**config.mk**
```make
export PLATFORM = asap7
export DESIGN_NAME = easyobv_axis_gen
export DESIGN_NICKNAME = d
export VERILOG_FILES = /design/src/rtl/easyobv_axis_gen.sv
export SDC_FILE = /design/constraint.sdc
export NUM_CORES = 1
export LEC_CHECK = 0
export ABC_CLOCK_PERIOD_IN_PS = 720
export BUFFER_PORTS_ARGS = -buffer_cell BUFx2_ASAP7_75t_R
export CORE_UTILIZATION = 59
export CORNER = TC
export DETAILED_ROUTE_END_ITERATION = 10
export MAX_ROUTING_LAYER = M5
export PLACE_DENSITY = 0.86
export SYNTH_ARGS = -nofsm -noshare
export SYNTH_HDL_FRONTEND = slang
export SYNTH_SLANG_ARGS = --single-unit
```
**constraint.sdc**
```tcl
# times in ps, capacitances in fF
create_clock -name clk -period 720 [get_ports clk]
set_input_delay 36 -clock clk [delete_from_list [all_inputs] [get_ports clk]]
set_output_delay 36 -clock clk [all_outputs]
set_load 0.5 [all_outputs]
```
**src/rtl/easyobv_axis_gen.sv**
```systemverilog
// AXI4-Stream traffic generator: fixed-length sequence-payload packets with idle gaps.
// Optional AXIS_GEN_TIMESTAMP_EN puts a time_cnt stamp on the first beat of each packet.
module easyobv_axis_gen #(
  parameter int DWIDTH    = 64,
  parameter int LEN_WIDTH = 16,
  parameter int GAP_WIDTH = 16
) (
  input  logic                  clk,
  input  logic                  rst,
  input  logic                  start,
  input  logic                  stop,
  input  logic [LEN_WIDTH-1:0]  pkt_len,
  input  logic [GAP_WIDTH-1:0]  gap,
  input  logic [31:0]           num_pkts,
  output logic [DWIDTH-1:0]     m_axis_tdata,
  output logic                  m_axis_tvalid,
  input  logic                  m_axis_tready,
  output logic [DWIDTH/8-1:0]   m_axis_tkeep,
  output logic                  m_axis_tlast,
  output logic                  busy,
  output logic                  done,
  output logic [63:0]           sent_pkt_cnt,
  output logic [63:0]           sent_beat_cnt,
  output logic [63:0]           time_cnt
);

  localparam int LANES = DWIDTH / 32;

  typedef enum logic [1:0] {IDLE, SEND, GAP} state_t;

  state_t               state;
  logic [LEN_WIDTH-1:0] len_q;
  logic [LEN_WIDTH-1:0] beat_idx;
  logic [GAP_WIDTH-1:0] gap_q;
  logic [GAP_WIDTH-1:0] gap_cnt;
  logic [31:0]          num_q;
  logic [31:0]          pkt_cnt;
  logic [31:0]          beat_seq;
  logic                 tvalid_q;
  logic                 busy_q;
  logic                 done_q;
  logic                 stop_seen;
  logic [63:0]          pkt_total;
  logic [63:0]          beat_total;
  logic [63:0]          time_q;
  logic                 hs;
  logic                 last;

  assign hs   = tvalid_q & m_axis_tready;
  assign last = (beat_idx == len_q - LEN_WIDTH'(1));

  always_ff @(posedge clk) begin
    if (rst) begin
      state      <= IDLE;
      len_q      <= '0;
      beat_idx   <= '0;
      gap_q      <= '0;
      gap_cnt    <= '0;
      num_q      <= '0;
      pkt_cnt    <= '0;
      beat_seq   <= '0;
      tvalid_q   <= 1'b0;
      busy_q     <= 1'b0;
      done_q     <= 1'b0;
      stop_seen  <= 1'b0;
      pkt_total  <= '0;
      beat_total <= '0;
      time_q     <= '0;
    end else begin
      time_q <= time_q + 64'd1;
      done_q <= 1'b0;
      unique case (state)
        IDLE: begin
          // done_q gate: a start coinciding with the done pulse is dropped
          if (start && !done_q) begin
            len_q      <= (pkt_len == '0) ? LEN_WIDTH'(1) : pkt_len;
            gap_q      <= gap;
            num_q      <= num_pkts;
            beat_idx   <= '0;
            pkt_cnt    <= '0;
            beat_seq   <= '0;
            pkt_total  <= '0;
            beat_total <= '0;
            stop_seen  <= 1'b0;
            tvalid_q   <= 1'b1;
            busy_q     <= 1'b1;
            state      <= SEND;
          end
        end
        SEND: begin
          if (hs) begin
            beat_seq   <= beat_seq + 32'd1;
            beat_total <= beat_total + 64'd1;
            if (last) begin
              beat_idx  <= '0;
              pkt_cnt   <= pkt_cnt + 32'd1;
              pkt_total <= pkt_total + 64'd1;
              if ((num_q != '0 && pkt_cnt + 32'd1 == num_q) || stop) begin
                state    <= IDLE;
                tvalid_q <= 1'b0;
                busy_q   <= 1'b0;
                done_q   <= 1'b1;
              end else if (gap_q != '0) begin
                state     <= GAP;
                gap_cnt   <= gap_q;
                tvalid_q  <= 1'b0;
                stop_seen <= 1'b0;
              end
            end else begin
              beat_idx <= beat_idx + LEN_WIDTH'(1);
            end
          end
        end
        GAP: begin
          stop_seen <= stop_seen | stop;
          if (gap_cnt == GAP_WIDTH'(1)) begin
            if (stop_seen || stop) begin
              state  <= IDLE;
              busy_q <= 1'b0;
              done_q <= 1'b1;
            end else begin
              state    <= SEND;
              tvalid_q <= 1'b1;
            end
          end else begin
            gap_cnt <= gap_cnt - GAP_WIDTH'(1);
          end
        end
        default: state <= IDLE;
      endcase
    end
  end

`ifdef AXIS_GEN_TIMESTAMP_EN
  logic [63:0] ts_q;

  // Tracks time_cnt of the next cycle, frozen while a first beat waits
  always_ff @(posedge clk) begin
    if (rst) begin
      ts_q <= '0;
    end else if (!(tvalid_q && beat_idx == '0 && !m_axis_tready)) begin
      ts_q <= time_q + 64'd1;
    end
  end
`endif

  always_comb begin
    m_axis_tdata = '0;
    if (tvalid_q) begin
      for (int i = 0; i < LANES; i++) begin
        m_axis_tdata[32*i +: 32] = beat_seq + 32'(i);
      end
`ifdef AXIS_GEN_TIMESTAMP_EN
      if (beat_idx == '0) begin
        m_axis_tdata[63:0] = ts_q;
      end
`endif
    end
  end

  assign m_axis_tvalid = tvalid_q;
  assign m_axis_tlast  = tvalid_q & last;
  assign m_axis_tkeep  = '1;
  assign busy          = busy_q;
  assign done          = done_q;
  assign sent_pkt_cnt  = pkt_total;
  assign sent_beat_cnt = beat_total;
  assign time_cnt      = time_q;

endmodule

```
==> flow_metrics.tcl, run 1 <==
set metrics [dict create \
    die_w_um 24.5 \
    setup.worst_path.end_class "output port" \
    cts_sinks 358 \
    setup_viol 0 \
    start_kind "register" \
    clock.fmax_mhz 1480 \
    fin_setup_tns_ps 0 \
    rows 82 \
    postCtsSetupRepairBufs 0 \
    hpwlAfterDp_um 4760 \
    clk_pin_slew_ps 17 \
    rr_worst_depth 10 \
    yosys_most_used_dff "DFFHQNx1" \
    clockBufferDepth 3 \
    dieArea_um2 599 \
    path_cells "OR5x1 > OR4x2 > OR4x1 > OR4x1 > OR3x1 > OR2x2 > OR4x1 > XNOR2x1 > NOR2x1 > BUFx2" \
    cts_tree "done" \
    h-tree-depth 1 \
    clockRootBuffer "BUFx8" \
    netSwitchingPower_w 0.000312 \
    crit_arrival_ps 638 \
    finalWirelength_um 6660 \
    holdPathEnd "num_q[9]$_SDFFE_PP0P_" \
    syn_inst 2413 \
    rr_startpoint "len_q[2]$_SDFFE_PP0P_" \
    crit-reg2reg-capture "sent_pkt_cnt[45]$_SDFFE_PP0P_" \
    ys_ff_latch 358 \
    r2r_slack_ps 80 \
    cts.repair.resized 0 \
    viasPerCell 7.80 \
    rsz0062_at_grt "no" \
    cpMaxStageDelayCell "DFFHQNx1" \
    fin_skew_ps 10.7 \
    grt_usage 0.169 \
    port_buffers 328 \
    hold_viol 0 \
    slew_headroom 0.251 \
    area.growth.synth_to_final_pct 12.8 \
    grt_overflow 0 \
    dpl-instance-area_um2 318 \
    pwr-share-comb 0.132 \
    post_synth_num_cell_types 41 \
    critPathMaxStageDelay_ps 83 \
    gp_congestion 0.654 \
    first_pass_iters 4 \
    ios 337 \
    irDropWorstVdd_mv 1.94 \
    hp-class "in -> reg" \
    layout.nets 2838 \
    stdcell_area_um2 336 \
    grt_pass1_vias 21400 \
    pwr-share-clk 0.376 \
    max_cap_violations 0 \
    switching_share 0.246 \
    status "completed" \
    ys_top_cells_by_area "DFFHQNx1, XNOR2x2, OR3x1" \
    insertion_delay_ps 93 \
    yosysWarnings 1 \
    worstPathRequired_ps 684 \
    grt_pass1_wl_um 10400 \
    crit_type "reg -> out" \
    finalMaxSlewViolations 0 \
    hold_start "num_pkts[9]" \
    synth_top_area_frac 0.350 \
    drt_iter0_drc 445 \
    cts_buffers 21 \
    synth-seq-area-share 0.350 \
    drive_above_1_share 0.381 \
    vias 23000 \
    syn_area_um2 298 \
    powerDensity_nw_per_um2 3770 \
    yosys.area.top_type "DFFHQNx1" \
    seqPwrFrac 0.493 \
    min_path_cells 4 \
    avgSynthCellArea_um2 0.124 \
    grt_max_degree 127 \
    fin_crit_sh 0.936 \
    cp_common_cell "OR4x1" \
    worst_slew_pin_slew_ps 240 \
    design.core.area_um2 496 \
    async_flop_share 0 \
    period_minus_slack_ps 674 \
    p_leak_nw 329 \
    ant_nets 0 \
    start_util 0.601 \
    wl_per_cell_um 2.26 \
    drcViolationCount 0 \
    fp.dieH_um 24.5 \
    crit_fanout 9 \
    hold_buffers 117 \
    p_int_w 0.000955 \
    diodes 0 \
]
==> logic make-up after synthesis <==
| group | Yosys count | synth area share |
|---|---|---|
| adder cells (fa/ha/maj) | 1 | 0.000440 |
| AND/OR/NAND/NOR | 1063 | 0.329 |
| AO/OA/AOI/OAI | 386 | 0.144 |
| other | 1 | 0.000147 |
| XOR/XNOR | 189 | 0.102 |
| buffers and inverters | 415 | 0.0750 |
| flip-flops | 358 | 0.350 |
==> power by group through the flow <==
stage                     clock (W)  combinational (W)  sequential, W
after floorplan                   0           0.000141       0.000639
after global placement            0           0.000152       0.000644
after detailed placement          0           0.000153       0.000644
after CTS                  0.000476           0.000165       0.000625
after global routing       0.000493           0.000173       0.000623
final                      0.000476           0.000167       0.000624
==> stage by stage <==
step / instances / power (W) / hold WS, ps / worst slack (ps) / util
final: 2945 / 0.00127 / 9.40 / 46.4 / 0.678
after global routing: 2945 / 0.00129 / 5.76 / 27.8 / 0.678
after CTS: 2944 / 0.00127 / 0.489 / 45.6 / 0.678
after detailed placement: 2792 / 0.000797 / 58.2 / 86.4 / 0.642
after global placement: 2792 / 0.000795 / 57.8 / 93.8 / 0.642
after floorplan: 2420 / 0.000780 / 54.6 / 194 / -
==> state kept, by name, summed over array words and instances, names as in the netlist <==
register       flops
num_q             32
stop_seen          1
gap_cnt           16
gap_q             16
state              2
len_q             16
busy               1
pkt_cnt           32
time_cnt          64
beat_seq          32
beat_idx          16
m_axis_tvalid      1
sent_beat_cnt     64
done               1
sent_pkt_cnt      64
==> critical path: cells and delay by family (launching register included) <==
| kind | cells | cell delay [ps] |
|---|---|---|
| XOR/XNOR | 1 | 30 |
| AND/OR/NAND/NOR | 8 | 405 |
| buffers and inverters | 1 | 23 |
| flip-flops | 1 | 83 |
==> how the worst max path moves through the flow <==
stage	startpoint	depth (start not counted)	endpoint	slack, ps
floorplan	beat_seq[2]$_SDFFE_PP0P_	12	beat_seq[31]$_SDFFE_PP0P_	194
global placement	len_q[2]$_SDFFE_PP0P_	10	sent_pkt_cnt[45]$_SDFFE_PP0P_	94
detailed placement	len_q[2]$_SDFFE_PP0P_	10	sent_pkt_cnt[25]$_SDFFE_PP0P_	86
CTS	beat_seq[0]$_SDFFE_PP0P_	10	m_axis_tdata[63]	46
global route	beat_seq[0]$_SDFFE_PP0P_	10	m_axis_tdata[63]	28
finish	beat_seq[0]$_SDFFE_PP0P_	10	m_axis_tdata[63]	46
==> layout make-up <==
class	count	area [um^2]
tap	164	4.78
multi-input combinational	1639	171
clock inverter	2	0.204
timing repair buffer	459	33.8
inverter	282	12.4
clock buffer	33	9.03
fill	2260	160
tie	8	0.350
sequential	358	104
==> synthesized netlist by cell type, drive strengths merged (3+ instances only) <==
library cell,number
DFFHQN,358
INV,282
OR3,209
NAND2,176
XNOR2,170
AND2,151
AND3,133
BUF,133
OR4,103
NOR2,95
AO21,94
OA211,81
OR2,77
AOI21,68
OA21,59
OAI21,50
OR5,49
AND4,42
XOR2,19
AND5,14
AOI211,9
NOR3,8
OAI22,7
NAND3,6
AO32,4
AO221,3
==> per-layer routing <==
metal	GRT usage	share of wire	wire length [um]
M7	-	0	0
M6	-	0	0
M5	0.0251	0.037	246
M4	0.0291	0.11	717
M3	0.286	0.51	3400
M2	0.285	0.35	2300
==> layout by cell type (no fill, tap or decap), drive strengths merged <==
cell / n
AND2: 151
AND3: 133
AND4: 42
AND5: 14
AO21: 94
AO22: 2
AO221: 3
AO31: 1
AO32: 4
AOI21: 68
AOI211: 9
AOI22: 2
AOI221: 2
BUF: 492
DFFHQN: 358
INV: 284
MAJ: 1
NAND2: 176
NAND3: 6
NOR2: 95
NOR3: 8
OA21: 59
OA211: 81
OA22: 2
OA31: 1
OA33: 1
OAI21: 50
OAI22: 7
OR2: 77
OR3: 209
OR4: 103
OR5: 49
TIEHI: 8
XNOR2: 170
XOR2: 19
Power figures use the tool's default switching activity.
==> run 2, diff against run 1 <==
==> config.mk (replaced) <==
export PLATFORM = asap7
export DESIGN_NAME = easyobv_axis_gen
export DESIGN_NICKNAME = d
export VERILOG_FILES = /design/src/rtl/easyobv_axis_gen.sv
export SDC_FILE = /design/constraint.sdc
export NUM_CORES = 1
export LEC_CHECK = 0
export ABC_CLOCK_PERIOD_IN_PS = 540
export BUFFER_PORTS_ARGS = -buffer_cell BUFx2_ASAP7_75t_R
export CORE_UTILIZATION = 53
export CORNER = TC
export DETAILED_ROUTE_END_ITERATION = 10
export GPL_TIMING_DRIVEN = 1
export MAX_ROUTING_LAYER = M5
export PLACE_DENSITY = 0.82
export SYNTH_ARGS = -nofsm -noshare
export SYNTH_HDL_FRONTEND = slang
export SYNTH_SLANG_ARGS = --single-unit
==> constraint.sdc (replaced) <==
# times in ps, capacitances in fF
create_clock -name clk -period 540 [get_ports clk]
set_input_delay 27 -clock clk [delete_from_list [all_inputs] [get_ports clk]]
set_output_delay 27 -clock clk [all_outputs]
set_load 0.5 [all_outputs]
==> run 2 against run 1 <==
The run now ends with setup timing unresolved. Sequential share of layout area decreased by 0.77 points. Largest cell class unchanged. Critical path depth unchanged. Clock skew rose by 0.44 ps. Worst setup slack got worse by 51 ps. Utilization fell by 5.7 points. Clock power up 20%. Wire length rose by 2.3%. Largest power group unchanged.
==> flow_metrics.tcl, run 2 (synthesis gave the netlist of run 1 again) <==
set metrics [dict create \
    finalWorstSetupSlack_ps -4.79 \
    rr_startpoint "pkt_cnt[3]$_SDFFE_PP0P_" \
    grt_overflow 0 \
    period_minus_slack_ps 545 \
    powerDensity_nw_per_um2 4760 \
    cpMaxStageDelayCell "OR5x1" \
    setup.worst_path.end_class "output port" \
    switching_share 0.256 \
    hp-class "in -> reg" \
    setup_viol 1 \
    slew_headroom 0.332 \
    power_w 0.00164 \
    grt_pass1_vias 21800 \
    clock.fmax_mhz 1840 \
    status "finished with violations" \
    pwr-share-comb 0.148 \
    design.core.area_um2 556 \
    p_int_w 0.00122 \
    gp_congestion 0.657 \
    viasPerCell 7.64 \
    h-tree-depth 1 \
    cts_buffers 21 \
    rr_worst_depth 12 \
    pwr-share-clk 0.347 \
    critPathMaxStageDelay_ps 54 \
    drcViolationCount 0 \
    dieArea_um2 661 \
    clk_pin_slew_ps 19 \
    violations "setup timing" \
    fin_skew_ps 11.1 \
    fp.dieH_um 25.7 \
    crit_arrival_ps 518 \
    seqPwrFrac 0.505 \
    dpl_worst_slack_ps 13.6 \
    ant_nets 0 \
    wl_per_cell_um 2.22 \
    crit_type "reg -> out" \
    m4_wirelength_um 665 \
    ios 337 \
    fin_crit_sh 1.01 \
    diodes 0 \
    nFillCells 2588 \
    drt_iter0_drc 592 \
    start_util 0.537 \
    critPathCapture "m_axis_tdata[63]" \
    hold_viol 0 \
    rows 87 \
    area.growth.synth_to_final_pct 15.7 \
    die_w_um 25.7 \
    worst_slew_pin_slew_ps 214 \
    grt_pass1_wl_um 10700 \
    first_pass_iters 4 \
    finalWirelength_um 6820 \
    crit_fanout 3 \
    drive_above_1_share 0.406 \
    irDropWorstVdd_mv 2.28 \
    vias 23400 \
    wl_m2_um 2500 \
    fin_util 0.621 \
    netSwitchingPower_w 0.000420 \
    worstPathRequired_ps 513 \
    path_cells "OR5x1 > OR4x2 > OR4x1 > OR4x1 > OR3x1 > OR2x2 > OR4x1 > XNOR2x1 > NOR2x1 > BUFx3" \
    crit-reg2reg-capture "gap_cnt[3]$_SDFFE_PP0P_" \
    grt_max_degree 104 \
    final_common_cell "BUFx2" \
    r2r_slack_ps 10 \
    m3_length_um 3450 \
    start_kind "register" \
    port_buffers 328 \
    rsz0062_at_grt "yes" \
    clockRootBuffer "BUFx8" \
    grt_usage 0.155 \
    layout.nets 2951 \
    min_path_cells 4 \
    clockBufferDepth 3 \
    crit_path_start "beat_seq[0]$_SDFFE_PP0P_" \
    cts_sinks 358 \
    hpwlAfterDp_um 4930 \
    cts_tree "done" \
    finalMaxSlewViolations 0 \
    p_leak_nw 345 \
    max_cap_violations 0 \
    insertion_delay_ps 93 \
    final_cell_mix "BUFx2, DFFHQNx1, INVx1, OR3x1, NAND2x1" \
    cp_common_cell "OR4x1" \
]
run 2: cell count changes in the layout (fill, tap and decap cells not counted):
cell,before,now
BUFx3,11,88
INVx3,0,3
BUFx10,2,1
INVx6,0,1
OR3x1,209,207
BUFx24,4,1
BUFx2,448,483
OR4x2,1,2
OR4x1,102,101
OR3x2,0,2
BUFx4f,3,4
run 2: stage by stage:
step / hold WS [ps] / cells / setup TNS [ps] / cell area [um^2]
3_3_place_gp: 56.2 / 2854 / 0 / 323
5_1_grt: 0.173 / 3068 / -29.1 / 345
3_5_place_dp: 57.8 / 2854 / 0 / 323
4_1_cts: 0.206 / 3055 / -10.7 / 344
2_1_floorplan: 46.4 / 2420 / 0 / 298
6_report: 3.24 / 3068 / -4.79 / 345
run 2: power by group through the flow:
stage	registers (W)	clock network, W	logic (W)
global route	0.000828	0.000594	0.000252
global placement	0.000855	0	0.000214
detailed placement	0.000855	0	0.000217
finish	0.000829	0.000570	0.000243
CTS	0.000830	0.000574	0.000240
floorplan	0.000852	0	0.000188
run 2: how the worst min path moves through the flow:
stage / slack, ps / to / start
3_3_place_gp: 56 / time_cnt[49]$_SDFF_PP0_ / time_cnt[49]$_SDFF_PP0_
2_1_floorplan: 46 / gap_q[10]$_SDFFE_PP0P_ / gap[10]
4_1_cts: 0.2 / num_q[29]$_SDFFE_PP0P_ / num_pkts[29]
5_1_grt: 0.2 / num_q[28]$_SDFFE_PP0P_ / num_pkts[28]
3_5_place_dp: 58 / time_cnt[49]$_SDFF_PP0_ / time_cnt[49]$_SDFF_PP0_
6_report: 3 / num_q[23]$_SDFFE_PP0P_ / num_pkts[23]
run 2: routing by layer:
metal / part of all wire / up-vias / GRT usage
M6: 0 / 0 / -
M5: 0.029 / 0 / 0.0210
M1: - / 9109 / -
M2: 0.37 / 12600 / 0.272
M7: 0 / - / -
M3: 0.51 / 1482 / 0.257
M4: 0.098 / 226 / 0.0248
run 2: cell type report:
class / count / area, um^2 / share of cell area
tap: 174 / 5.07 / 0.0147
multi-input combinational: 1639 / 171 / 0.497
tie: 8 / 0.350 / 0.00101
clock buffer: 29 / 7.42 / 0.0215
sequential: 358 / 104 / 0.303
clock inverter: 6 / 0.539 / 0.00156
inverter: 282 / 12.4 / 0.0359
timing repair buffer: 572 / 43.3 / 0.126
run 2: worst max-delay path: cells and delay by family, from the launching register on:
family / cells / cell delay [ps]
DFF: 1 / 54
and+or+nand+nor: 8 / 317
buffers and inverters: 1 / 23
xor gates and xnor gates: 1 / 30
run 2: what timing repair did:
action / CTS / global route
hold buffers: 154 / 2
setup buffers: 12 / 11
resized for setup: 3 / 3
pin swaps: 11 / 8
setup endpoints to repair: 8 / 22
hold endpoints to repair: 88 / 2
==> run 3, diff against run 2 <==
--- a/config.mk
+++ b/config.mk
@@ -12,7 +12,7 @@
 export DETAILED_ROUTE_END_ITERATION = 10
 export GPL_TIMING_DRIVEN = 1
 export MAX_ROUTING_LAYER = M5
-export PLACE_DENSITY = 0.82
+export PLACE_DENSITY = 0.79
 export SYNTH_ARGS = -nofsm -noshare
 export SYNTH_HDL_FRONTEND = slang
 export SYNTH_SLANG_ARGS = --single-unit
==> run 3 against run 2 <==
The run still ends with setup timing unresolved. Global-route usage increased by 0.069 points. Critical path depth did not move. Sequential power hardly changed. First-iteration DRC count is 13% lower. Register-to-register slack about the same. Count of clock-buffer cells in the layout increased by 2. Hold slack worse by 2.9 ps. Power up 5.9%. Final area is 0.81% higher. Combinational power is 2% higher. Critical endpoint unchanged. Largest cell class unchanged.
==> flow_metrics.tcl, run 3 (synthesis gave the netlist of run 1 again) <==
set metrics [dict create \
    status "finished with violations" \
    violations "setup timing" \
    drt_iter0_drc 513 \
    clockBufferDepth 3 \
    setup_viol 1 \
    gp_congestion 0.662 \
    hold_start "rst" \
    grt_pass1_vias 21900 \
    period_minus_slack_ps 544 \
    fin_crit_sh 1.01 \
    max_cap_violations 0 \
    area.growth.synth_to_final_pct 16.6 \
    fin_skew_ps 11.7 \
    final_cell_mix "BUFx2, DFFHQNx1, INVx1, OR3x1, NAND2x1" \
    worstPathRequired_ps 513 \
    grt_usage 0.156 \
    critPathMaxStageDelay_ps 55 \
    cts_buffers 21 \
    cts_sinks 358 \
    finalWorstSetupSlack_ps -4.20 \
    viasPerCell 7.58 \
    start_util 0.537 \
    m3_length_um 3450 \
    crit_arrival_ps 517 \
    rsz0062_at_grt "yes" \
    wl_per_cell_um 2.21 \
    crit_type "reg -> out" \
    rows 87 \
    finalMaxSlewViolations 0 \
    start_kind "register" \
    nFillCells 2675 \
    fp.dieH_um 25.7 \
    final_common_cell "BUFx2" \
    vias 23400 \
    grt_pass1_wl_um 10800 \
    cp_common_cell "OR4x1" \
    finalWirelength_um 6820 \
    hpwlAfterDp_um 4890 \
    drive_above_1_share 0.410 \
    dieArea_um2 661 \
    port_buffers 328 \
    cpMaxStageDelayCell "OR5x1" \
    first_pass_iters 4 \
    ios 337 \
    diodes 0 \
    insertion_delay_ps 96 \
    slew_headroom 0.285 \
    worst_slew_pin_slew_ps 229 \
    irDropWorstVdd_mv 2.47 \
    power_w 0.00174 \
    setup.worst_path.end_class "output port" \
    rr_startpoint "len_q[2]$_SDFFE_PP0P_" \
    hp-class "in -> reg" \
    fin_util 0.626 \
    clock.fmax_mhz 1840 \
    h-tree-depth 1 \
    clk_pin_slew_ps 20 \
    crit_path_start "beat_seq[4]$_SDFFE_PP0P_" \
    design.core.area_um2 556 \
    path_cells "OR5x1 > OR4x2 > OR4x1 > OR4x1 > OR3x1 > OR2x2 > OR4x1 > XNOR2x1 > NOR2x1 > BUFx3" \
    crit_buf_inv 1 \
    hold_viol 0 \
    drcViolationCount 0 \
    grt_max_degree 127 \
    clockRootBuffer "BUFx8" \
    die_w_um 25.7 \
    p_leak_nw 348 \
    powerDensity_nw_per_um2 5000 \
    path_delay_family "simple AND/OR/NAND/NOR gates" \
    grt_overflow 0 \
    wl_m2_um 2490 \
    cts_tree "done" \
    place_inst 2858 \
    layout.nets 2966 \
    crit_fanout 4 \
    final_cells 3085 \
    m4_wirelength_um 663 \
    ant_nets 0 \
]
## run 3: cell count changes in the layout (fill, tap and decap cells not counted), sizes merged
| cell | delta |
|---|---|
| BUF | +17 |
## run 3: final timing paths
kind                                        end  slack, ps  cells past startpoint
setup / recovery               m_axis_tdata[63]         -4                     10
hold / removal          time_cnt[61]$_SDFF_PP0_        0.4                      3
setup reg to reg  sent_pkt_cnt[45]$_SDFFE_PP0P_         11                     10
hold reg to reg         time_cnt[49]$_SDFF_PP0_         59                      1
## run 3: final cells by class
| cell class | instances | area [um^2] | area share |
|---|---|---|---|
| Sequential cell | 358 | 104 | 0.300 |
| Clock inverter | 6 | 0.612 | 0.00176 |
| Tie cell | 8 | 0.350 | 0.00101 |
| Multi-Input combinational cell | 1639 | 171 | 0.493 |
| Timing Repair Buffer | 587 | 44.3 | 0.127 |
| Inverter | 282 | 12.4 | 0.0356 |
| Clock buffer | 31 | 9.16 | 0.0263 |
| Tap cell | 174 | 5.07 | 0.0146 |
## run 3: repair_timing
| item | CTS | global route |
|---|---|---|
| endpoints found under the hold margin | 86 | 0 |
| pin swaps | 7 | 6 |
| hold buffers | 175 | 0 |
| resized for setup | 2 | 4 |
| endpoints found under the setup margin | 7 | 21 |
| setup buffers | 11 | 4 |
## run 3: through the flow
stage	TNS (ps)	instance area (um^2)	setup WS [ps]	hold slack, ps
after CTS	-1.07	347	-1.07	0.165
after global placement	0	324	19.0	56.7
after detailed placement	0	324	14.9	58.4
final	-4.20	348	-4.20	0.386
after global routing	-23.2	348	-12.2	1.50
after floorplan	0	298	14.1	46.4
## run 3: tightest hold or removal path, delay by kind of cell
| family | cells | cell delay (ps) |
|---|---|---|
| buf+inv | 2 | 56 |
| compound gates | 1 | 22 |
## run 3: power breakdown
part	switching (W)	internal [W]
registers	0.0000199	0.000808
clock network	0.000294	0.000369
logic	0.000122	0.000126
total	0.000436	0.00130
## run 3: layer usage
metal  up-vias  global-route usage  part of all wire
M1        9142                   -                 -
M2       12600               0.274              0.37
M3        1442               0.259              0.51
M4         218              0.0230             0.097
M5           0              0.0204             0.030
M6           0                   -                 0
M7           -                   -                 0
